===== src/rtl/network_memory_responder_pkg.sv =====
// Message codes shared by the network responder and its request queue.
// Compile-time definitions only: no logic, no latency, no flow control.
// Every block that speaks the network/memory protocol imports these codes.
package network_memory_responder_pkg;

    localparam int MSG_CODE_BITS = 3;

    typedef enum logic [MSG_CODE_BITS-1:0] {
        NO_REQ    = 3'd0,
        R_REQ     = 3'd1,
        WB_REQ    = 3'd2,
        MEM_READY = 3'd3,
        MEM_SENT  = 3'd4,
        MEM_RESP  = 3'd5,
        NET_NACK  = 3'd6
    } msg_e;

endpackage


===== src/rtl/network_memory_responder_request_fifo.sv =====
// Generic request queue; head word is visible combinationally while not empty.
// Latency: a push is visible at the head one cycle later.
// Backpressure: a push while full is dropped unless a pop happens in the same cycle.
module request_fifo #(
    parameter int WIDTH = 8,
    parameter int DEPTH = 4
) (
    input  logic             clock,
    input  logic             reset,
    input  logic             push,
    input  logic [WIDTH-1:0] push_dat,
    input  logic             pop,
    output logic [WIDTH-1:0] pop_dat,
    output logic             full,
    output logic             empty
);

    localparam int AW = $clog2(DEPTH);

    logic [AW:0]      wr_ptr;
    logic [AW:0]      rd_ptr;
    logic [WIDTH-1:0] mem [DEPTH];
    logic             do_pop;
    logic             do_push;

    // Extra pointer MSB tells a full queue apart from an empty one.
    assign empty   = (wr_ptr == rd_ptr);
    assign full    = (wr_ptr[AW] != rd_ptr[AW]) && (wr_ptr[AW-1:0] == rd_ptr[AW-1:0]);
    assign do_pop  = pop && !empty;
    assign do_push = push && (!full || do_pop);
    assign pop_dat = mem[rd_ptr[AW-1:0]];

    always_ff @(posedge clock) begin
        if (!reset) begin
            wr_ptr <= '0;
            rd_ptr <= '0;
        end else begin
            if (do_push) wr_ptr <= wr_ptr + 1'b1;
            if (do_pop)  rd_ptr <= rd_ptr + 1'b1;
        end
    end

    always_ff @(posedge clock) begin
        if (do_push) mem[wr_ptr[AW-1:0]] <= push_dat;
    end

endmodule


===== src/rtl/network_memory_responder.sv =====
// Queues network read/writeback requests and forwards them one at a time to main memory.
// Latency: request to resp2mem two edges; memory response to resp2net one edge; NACK after TIMEOUT_CYCLES.
// Backpressure: none toward the network; requests arriving at a full queue are dropped and flag overflow.
module network_memory_responder
    import network_memory_responder_pkg::*;
#(
    parameter int DATA_WIDTH     = 32,
    parameter int ADDRESS_WIDTH  = 32,
    parameter int MSG_BITS       = 3,
    parameter int FIFO_DEPTH     = 4,
    parameter int TIMEOUT_CYCLES = 64
) (
    input  logic                     clock,
    input  logic                     reset,
    input  logic [MSG_BITS-1:0]      net2resp_msg,
    input  logic [ADDRESS_WIDTH-1:0] net2resp_address,
    input  logic [DATA_WIDTH-1:0]    net2resp_data,
    output logic [MSG_BITS-1:0]      resp2net_msg,
    output logic [ADDRESS_WIDTH-1:0] resp2net_address,
    output logic [DATA_WIDTH-1:0]    resp2net_data,
    output logic [MSG_BITS-1:0]      resp2mem_msg,
    output logic [ADDRESS_WIDTH-1:0] resp2mem_address,
    output logic [DATA_WIDTH-1:0]    resp2mem_data,
    input  logic [MSG_BITS-1:0]      mem2resp_msg,
    input  logic [ADDRESS_WIDTH-1:0] mem2resp_address,
    input  logic [DATA_WIDTH-1:0]    mem2resp_data,
    output logic                     fifo_full,
    output logic                     overflow,
    output logic                     busy
);

    localparam int REQ_W = MSG_BITS + ADDRESS_WIDTH + DATA_WIDTH;
    localparam int CNT_W = $clog2(TIMEOUT_CYCLES + 1);
    localparam logic [CNT_W-1:0] CNT_LAST = CNT_W'(TIMEOUT_CYCLES - 1);

    localparam logic [1:0] S_IDLE     = 2'd0;
    localparam logic [1:0] S_MEM_WAIT = 2'd1;
    localparam logic [1:0] S_RESPOND  = 2'd2;

    // Shared codes resized to the configured message field width.
    localparam logic [MSG_BITS-1:0] C_NO_REQ    = MSG_BITS'(NO_REQ);
    localparam logic [MSG_BITS-1:0] C_R_REQ     = MSG_BITS'(R_REQ);
    localparam logic [MSG_BITS-1:0] C_WB_REQ    = MSG_BITS'(WB_REQ);
    localparam logic [MSG_BITS-1:0] C_MEM_READY = MSG_BITS'(MEM_READY);
    localparam logic [MSG_BITS-1:0] C_MEM_SENT  = MSG_BITS'(MEM_SENT);
    localparam logic [MSG_BITS-1:0] C_MEM_RESP  = MSG_BITS'(MEM_RESP);
    localparam logic [MSG_BITS-1:0] C_NET_NACK  = MSG_BITS'(NET_NACK);

    logic [1:0]       state;
    logic [CNT_W-1:0] wait_cnt;
    logic [REQ_W-1:0] fifo_head;
    logic             fifo_empty;
    logic             net_push;
    logic             fifo_pop;
    logic             rd_hit;
    logic             wb_hit;
    logic             timed_out;

    assign net_push  = (net2resp_msg == C_R_REQ) || (net2resp_msg == C_WB_REQ);
    assign fifo_pop  = (state == S_IDLE) && !fifo_empty;
    assign busy      = (state != S_IDLE);

    // The outstanding request is the one still held on resp2mem.
    assign rd_hit    = (resp2mem_msg == C_R_REQ) && (mem2resp_msg == C_MEM_READY)
                       && (mem2resp_address == resp2mem_address);
    assign wb_hit    = (resp2mem_msg == C_WB_REQ) && (mem2resp_msg == C_MEM_SENT)
                       && (mem2resp_address == resp2mem_address);
    assign timed_out = (wait_cnt == CNT_LAST);

    request_fifo #(
        .WIDTH (REQ_W),
        .DEPTH (FIFO_DEPTH)
    ) u_request_fifo (
        .clock    (clock),
        .reset    (reset),
        .push     (net_push),
        .push_dat ({net2resp_msg, net2resp_address, net2resp_data}),
        .pop      (fifo_pop),
        .pop_dat  (fifo_head),
        .full     (fifo_full),
        .empty    (fifo_empty)
    );

    always_ff @(posedge clock) begin
        if (!reset) begin
            state            <= S_IDLE;
            wait_cnt         <= '0;
            overflow         <= 1'b0;
            resp2net_msg     <= C_NO_REQ;
            resp2net_address <= '0;
            resp2net_data    <= '0;
            resp2mem_msg     <= C_NO_REQ;
            resp2mem_address <= '0;
            resp2mem_data    <= '0;
        end else begin
            if (net_push && fifo_full && !fifo_pop) overflow <= 1'b1;

            // resp2net is a single-cycle pulse; only a completing MEM_WAIT overrides this.
            resp2net_msg     <= C_NO_REQ;
            resp2net_address <= '0;
            resp2net_data    <= '0;

            case (state)
                S_IDLE: begin
                    if (!fifo_empty) begin
                        resp2mem_msg     <= fifo_head[REQ_W-1 -: MSG_BITS];
                        resp2mem_address <= fifo_head[DATA_WIDTH +: ADDRESS_WIDTH];
                        resp2mem_data    <= fifo_head[DATA_WIDTH-1:0];
                        wait_cnt         <= '0;
                        state            <= S_MEM_WAIT;
                    end
                end
                S_MEM_WAIT: begin
                    wait_cnt <= wait_cnt + 1'b1;
                    if (rd_hit) begin
                        resp2net_msg  <= C_MEM_RESP;
                        resp2net_data <= mem2resp_data;
                    end else if (wb_hit) begin
                        resp2net_msg  <= C_MEM_SENT;
                        resp2net_data <= resp2mem_data;
                    end else if (timed_out) begin
                        resp2net_msg  <= C_NET_NACK;
                    end
                    if (rd_hit || wb_hit || timed_out) begin
                        resp2net_address <= resp2mem_address;
                        resp2mem_msg     <= C_NO_REQ;
                        resp2mem_address <= '0;
                        resp2mem_data    <= '0;
                        state            <= S_RESPOND;
                    end
                end
                S_RESPOND: state <= S_IDLE;
                default:   state <= S_IDLE;
            endcase
        end
    end

endmodule


===== config.mk =====
export PLATFORM = ihp-sg13g2
export DESIGN_NAME = network_memory_responder
export DESIGN_NICKNAME = d
export VERILOG_FILES = /design/src/rtl/network_memory_responder_pkg.sv /design/src/rtl/network_memory_responder_request_fifo.sv /design/src/rtl/network_memory_responder.sv
export SDC_FILE = /design/constraint.sdc
export NUM_CORES = 1
export LEC_CHECK = 0
export ABC_AREA = 1
export BUFFER_PORTS_ARGS = -buffer_cell sg13g2_buf_2
export CORE_UTILIZATION = 30
export CTS_BUF_LIST = sg13g2_buf_16
export DETAILED_ROUTE_END_ITERATION = 12
export GPL_TIMING_DRIVEN = 0
export PLACE_DENSITY = 0.49
export SYNTH_ARGS = -nofsm -noshare
export SYNTH_HDL_FRONTEND = slang
export SYNTH_SLANG_ARGS = --single-unit

===== constraint.sdc =====
create_clock -name clock -period 1.65 [get_ports clock]
set_input_delay 0.0825 -clock clock [delete_from_list [all_inputs] [get_ports clock]]
set_output_delay 0.0825 -clock clock [all_outputs]
set_load 0.02 [all_outputs]

==> results.yml, run 1 <==
grt:
  grt_max_degree: 9
  antenna_found_initial: 0
  grt_pass1_wl_um: 135000
  grt_pass1_vias: 17200
  grt_usage_pct: 8.58
  grt_overflow: 0
cts:
  cts_buffers: 62
  cts_tree: "built"
  insertion_delay_ns: 0.30
  ctsLongestPathBuffers: 3
  cts_root_buf: "buf_16"
  htree_levels: 3
  cts_sinks: 420
  clk_pin_slew_ns: 0.03
worst_hold_path:
  hold_class: "in -> reg"
timing:
  finalMaxSlewViolations: 0
  relSlewSlack_pct: 84.3
  tightestPinTransition_ns: 0.393
  rsz0062_at_grt: "true"
  fin_skew_ns: 0.00953
  fin_setup_tns_ns: -6.68
  drv_fanout: 0
  max_clock_freq_ghz: 0.558
  worst_slack_ns: -0.142
  hold_viol_final: 0
  setup_viol: 117
  fin_crit_sh_pct: 109
  fin_crit_ns: 1.79
detailed_routing:
  metal4_length_um: 1460
  final_antenna_net_count: 0
  wl_per_cell_um: 30.3
  wl_um: 93200
  wl_metal2_um: 48000
  drtPass1Iterations: 4
  routed.top_layer: "Metal4"
  via_per_inst: 5.25
  drtIter0Drc: 581
  vias: 16100
  route.metal3.wl_um: 43700
  route.detailed.drc: 0
synthesis:
  synth_ff_type: "dfrbpq_1"
  ys_ff_latch: 420
  ys_warn_count: 1
  synth_cells: 2057
  syn_area_sq_um: 34200
  ys_types: 25
  synth-seq-area-share_pct: 60.1
  syn_avg_cell_area_sq_um: 16.6
setup_path:
  cp_slowest_cell: "dfrbpq_2"
  crit_fanout: 5
  critPathBufInv: 5
  crit_type: "reg -> reg"
  cpPeakStageDelay_ns: 0.22
  crit_family: "simple AND/OR/NAND/NOR gates"
  worst_setup_path_end_kind: "flop"
  cp.arrival_ns: 1.96
  path_cells: "xor2_1 > nor2_2 > nand2_1 > nor2_2 > nand2_2 > nor2_2 > buf_8 > o21ai_1 > nand3_1 > nand2_2 > buf_8 > buf_16 > buf_2 > buf_8 > nand2_1 > a21oi_1"
  cp.required_ns: 1.82
  critPathLaunchType: "flop"
layout:
  final-seq-area_sq_um: 20600
  multi_input_area_sq_um: 11600
  syn2layout_area_growth_pct: 39.5
  fillCellCount: 6950
  drive_gt1_share_pct: 21.3
  mostFrequentLayoutCell: "tiehi"
  nNetsFinal: 3207
  diodes: 0
  layout_common_cells: "tiehi (420), dfrbpq_1 (410), o21ai_1 (371)"
floorplanning:
  fp.dieH_um: 373
  core_sq_um: 112000
  start_util_pct: 30.5
  die-width_um: 373
  rows: 88
  well_tap_count: 0
  ios: 273
  die-area_sq_um: 139000
run_status:
  status: "finished with violations"
  violations: "negative setup slack"
flow_run:
  cap_viol_max_count: 0
placement:
  io_buffers: 272
  dpl.hpwl_um: 72200
  routabilityCongestion: 0.510
pwr:
  ir_drop_v: 0.0165
  p_leak_nw: 4330
  cellPowerDensity_nw_per_um2: 751
  power_mw: 35.9
==> Yosys cell counts (6+ instances only) <==
cell,instances,area share (%)
dfrbpq_1,420,60
o21ai_1,371,9.8
nand2_1,286,6.1
a21oi_1,278,7.4
nor2_1,234,5.0
inv_1,185,2.9
buf_1,70,1.5
buf_2,45,1.2
nand3_1,35,0.93
and2_1,33,0.87
xor2_1,32,1.4
buf_8,19,1.3
buf_4,9,0.38
nor3_1,9,0.24
nand2_2,6,0.19
nor2b_1,6,0.16
==> registers in the layout, summed over array words and instances (netlist names), named ones only <==
name / flops
u_request_fifo.mem: 268
resp2net_address: 32
overflow: 1
resp2net_msg: 3
resp2net_data: 32
resp2mem_address: 32
resp2mem_data: 32
u_request_fifo.rd_ptr: 3
state: 2
wait_cnt: 7
resp2mem_msg: 3
u_request_fifo.wr_ptr: 3
==> power breakdown <==
group          internal [mW]  total, mW  switching [mW]
Sequential              17.0       18.0            1.06
Combinational           3.86       8.97            5.12
Clock                   5.73       8.88            3.15
Total                   26.5       35.9            9.32
==> area by class of cell <==
type,instances,area share [%]
clock buffers,65,6.18
clock inverters,1,0.0228
inverters,189,2.18
repair buffers,536,13.9
tie cells,420,6.38
flip-flops and latches,420,43.1
multi-input cells,1304,24.3
plain buffers,138,3.87
==> worst reg2reg max path, stage by stage (launching register included) <==
cell      delay [ns]
dfrbpq_2        0.22
xor2_1          0.12
nor2_2          0.12
nand2_1         0.10
nor2_2          0.13
nand2_2         0.07
nor2_2          0.08
buf_8           0.09
o21ai_1         0.08
nand3_1         0.09
nand2_2         0.10
buf_8           0.11
buf_16          0.08
buf_2           0.09
buf_8           0.09
nand2_1         0.04
a21oi_1         0.06
==> path summary, 6_finish.rpt <==
kind                                     to  cells after the start  slack, ns                      start
hold / removal    u_request_fifo.mem[3][31]                      3       0.04          net2resp_data[31]
setup / recovery        resp2mem_address[7]                     16      -0.14       resp2mem_address[10]
hold reg to reg   u_request_fifo.mem[2][66]                      2       0.28  u_request_fifo.mem[2][66]
setup reg to reg        resp2mem_address[7]                     16      -0.14       resp2mem_address[10]
==> cells by family (layout without fill, tap and decap cells) <==
family,Yosys count,after routing,share of synthesized area [%]
compound gates,652,652,17.3
simple gates,616,616,13.6
flops,420,420,60.1
buf+inv,332,929,7.39
xor+xnor,36,36,1.53
other cells,1,420,0.0212
==> stage by stage <==
step	setup WS, ns	util [%]	cells	cell area [sq um]	hold WS [ns]
after CTS	-0.197	41.6	3055	46700	0.000538
after detailed placement	-0.991	36.3	2882	40700	0.262
final	-0.142	42.5	3073	47700	0.0414
after global routing	-0.326	42.5	3073	47700	0.00465
after floorplan	0.356	-	2476	37300	0.155
after global placement	-0.645	35.4	2748	39700	0.261
==> layer usage <==
layer,global-route usage (%),vias up
Metal1,-,8653
Metal2,19.9,7310
Metal3,14.8,183
Metal4,0,0
Metal5,0,-
==> repair_timing <==
item	4_1_cts	5_1_grt
hold endpoints to repair	209	0
pin swaps	32	41
hold buffers	81	0
setup endpoints to repair	380	377
setup buffers	31	27
gates resized for setup	254	132
Power figures use the tool's default switching activity.
==> run 2, diff against run 1 <==
--- a/config.mk
+++ b/config.mk
@@ -7,11 +7,13 @@
 export LEC_CHECK = 0
 export ABC_AREA = 1
 export BUFFER_PORTS_ARGS = -buffer_cell sg13g2_buf_2
+export CELL_PAD_IN_SITES_DETAIL_PLACEMENT = 1
+export CELL_PAD_IN_SITES_GLOBAL_PLACEMENT = 2
 export CORE_UTILIZATION = 30
 export CTS_BUF_LIST = sg13g2_buf_16
 export DETAILED_ROUTE_END_ITERATION = 12
 export GPL_TIMING_DRIVEN = 0
-export PLACE_DENSITY = 0.49
+export PLACE_DENSITY = 0.67
 export SYNTH_ARGS = -nofsm -noshare
 export SYNTH_HDL_FRONTEND = slang
 export SYNTH_SLANG_ARGS = --single-unit
==> results.yml, run 2 (synthesis results as in run 1) <==
pwr:
  power_frac_seq_pct: 50.6
  ir_drop_v: 0.00944
  clkPwrFrac_pct: 25.0
  p_switching_mw: 9.30
  p_leak_nw: 4110
  sw_frac_of_total_pct: 26.2
  cellPowerDensity_nw_per_um2: 749
  p_comb_share_pct: 24.4
  p_int_mw: 26.2
cts:
  htree_levels: 3
  cts_tree: "built"
  cts_root_buf: "buf_16"
  cts_sinks: 420
  clk_pin_slew_ns: 0.03
  ctsLongestPathBuffers: 3
  cts_buffers: 62
  insertion_delay_ns: 0.30
detailed_routing:
  drtPass1Iterations: 4
  via_per_inst: 5.25
  drtIter0Drc: 533
  vias: 16100
  wl_um: 99100
  wl_per_cell_um: 32.2
  final_antenna_net_count: 0
  route.detailed.drc: 0
setup_path:
  reg2reg_depth: 17
  worst_setup_path_end_kind: "flop"
  critPathLaunchType: "flop"
  crit_type: "reg -> reg"
  cp.required_ns: 1.82
  cp.arrival_ns: 1.97
  crit_fanout: 7
flow_run:
  cap_viol_max_count: 0
layout:
  utilization_pct: 42.3
  drive_gt1_share_pct: 19.6
  fillCellCount: 7768
  syn2layout_area_growth_pct: 38.7
  nNetsFinal: 3207
  layout_common_cells: "tiehi (420), dfrbpq_1 (414), o21ai_1 (371)"
  final_cells: 3073
  mostFrequentLayoutCell: "tiehi"
  largest_register_ffs: 268
  final_cell_area_sq_um: 47500
  diodes: 0
floorplanning:
  rows: 88
  core_sq_um: 112000
  die-area_sq_um: 139000
  ios: 273
  well_tap_count: 0
  start_util_pct: 30.5
  fp.dieH_um: 373
  die-width_um: 373
timing:
  hold_viol_final: 0
  fin_setup_tns_ns: -12.80
  max_clock_freq_ghz: 0.554
  worst_slack_ns: -0.156
  tightestPinTransition_ns: 0.304
  relSlewSlack_pct: 87.9
  fin_crit_sh_pct: 109
  rsz0062_at_grt: "true"
  fin_crit_ns: 1.81
  finalMaxSlewViolations: 0
  drv_fanout: 0
  fin_skew_ns: 0.00914
  setup_viol: 117
placement:
  dp.cells: 2882
  dpl.hpwl_um: 76500
  place_area_sq_um: 40700
  io_buffers: 272
  routabilityCongestion: 0.506
grt:
  grt_pass1_wl_um: 143000
  grt_pass1_vias: 17700
  antenna_found_initial: 0
  grt_max_degree: 9
  grt_overflow: 0
  grt_usage_pct: 9.15
run_status:
  violations: "negative setup slack"
  status: "finished with violations"
worst_hold_path:
  whs_path_depth: 3
  hold_class: "in -> reg"
[run 2: cell count changes in the layout (fill, tap and decap cells not counted), sizes merged]
cell	delta
dlygate4sd3	+1
buf	-1
[run 2: power groups by stage]
stage,Clock [mW],Combinational (mW),Sequential [mW]
CTS,9.01,8.48,18.0
global route,9.40,9.72,18.2
floorplan,0,3.86,18.0
finish,8.90,8.66,18.0
detailed placement,0,7.34,18.1
global placement,0,6.74,18.0
[run 2: final cells by class]
class,count,area [sq um],share of cell area (%)
timing repair buffer,532,6510,13.7
clock inverter,1,10.9,0.0229
sequential,420,20600,43.4
multi-input combinational,1304,11400,24.0
tie,420,3050,6.42
buffer,142,1930,4.06
clock buffer,65,2950,6.21
inverter,189,1050,2.21
[run 2: timing repair]
action | 4_1_cts | 5_1_grt
hold buffers | 82 | 0
setup buffers | 36 | 21
resized for setup | 190 | 167
setup endpoints to repair | 394 | 383
hold endpoints to repair | 211 | 0
cloned | 0 | 0
pin swaps | 16 | 22
[run 2: per-layer routing]
layer	wire length, um	global-route usage (%)	vias to the layer above
Metal2	52000	21.2	7337
Metal4	872	0.0392	2
Metal3	46200	15.8	112
Metal5	0	0	-
Metal1	-	-	8669
[run 2: critical path, cell delays in order, from the launching register on]
cell and delay, ns:
dfrbpq_2 0.18, xor2_1 0.16, nor2_1 0.12, nand2_2 0.14, nor2_2 0.09, nand2_2 0.07
nor2_2 0.07, buf_8 0.09, o21ai_1 0.08, nand3_1 0.07, buf_2 0.08, nand2_2 0.06
buf_8 0.10, buf_16 0.08, buf_2 0.09, buf_16 0.08, nand2_1 0.04, a21oi_2 0.05
[run 2: worst paths after layout]
| check | from | end | slack (ns) |
|---|---|---|---|
| worst max-delay path | resp2mem_address[14] | resp2mem_address[8] | -0.16 |
| worst max register to register | resp2mem_address[14] | resp2mem_address[8] | -0.16 |
| worst min-delay path | mem2resp_data[27] | resp2net_data[27] | 0.03 |
| worst min register to register | u_request_fifo.mem[2][66] | u_request_fifo.mem[2][66] | 0.27 |
[run 2: per-stage QoR]
step / hold WS (ns) / setup WS (ns) / total power [mW]
after floorplan: 0.155 / 0.356 / 21.9
after global placement: 0.259 / -0.542 / 24.8
after detailed placement: 0.262 / -0.938 / 25.4
after CTS: 0.0000421 / -0.319 / 35.5
after global routing: 0.0103 / -0.375 / 37.3
final: 0.0275 / -0.156 / 35.5
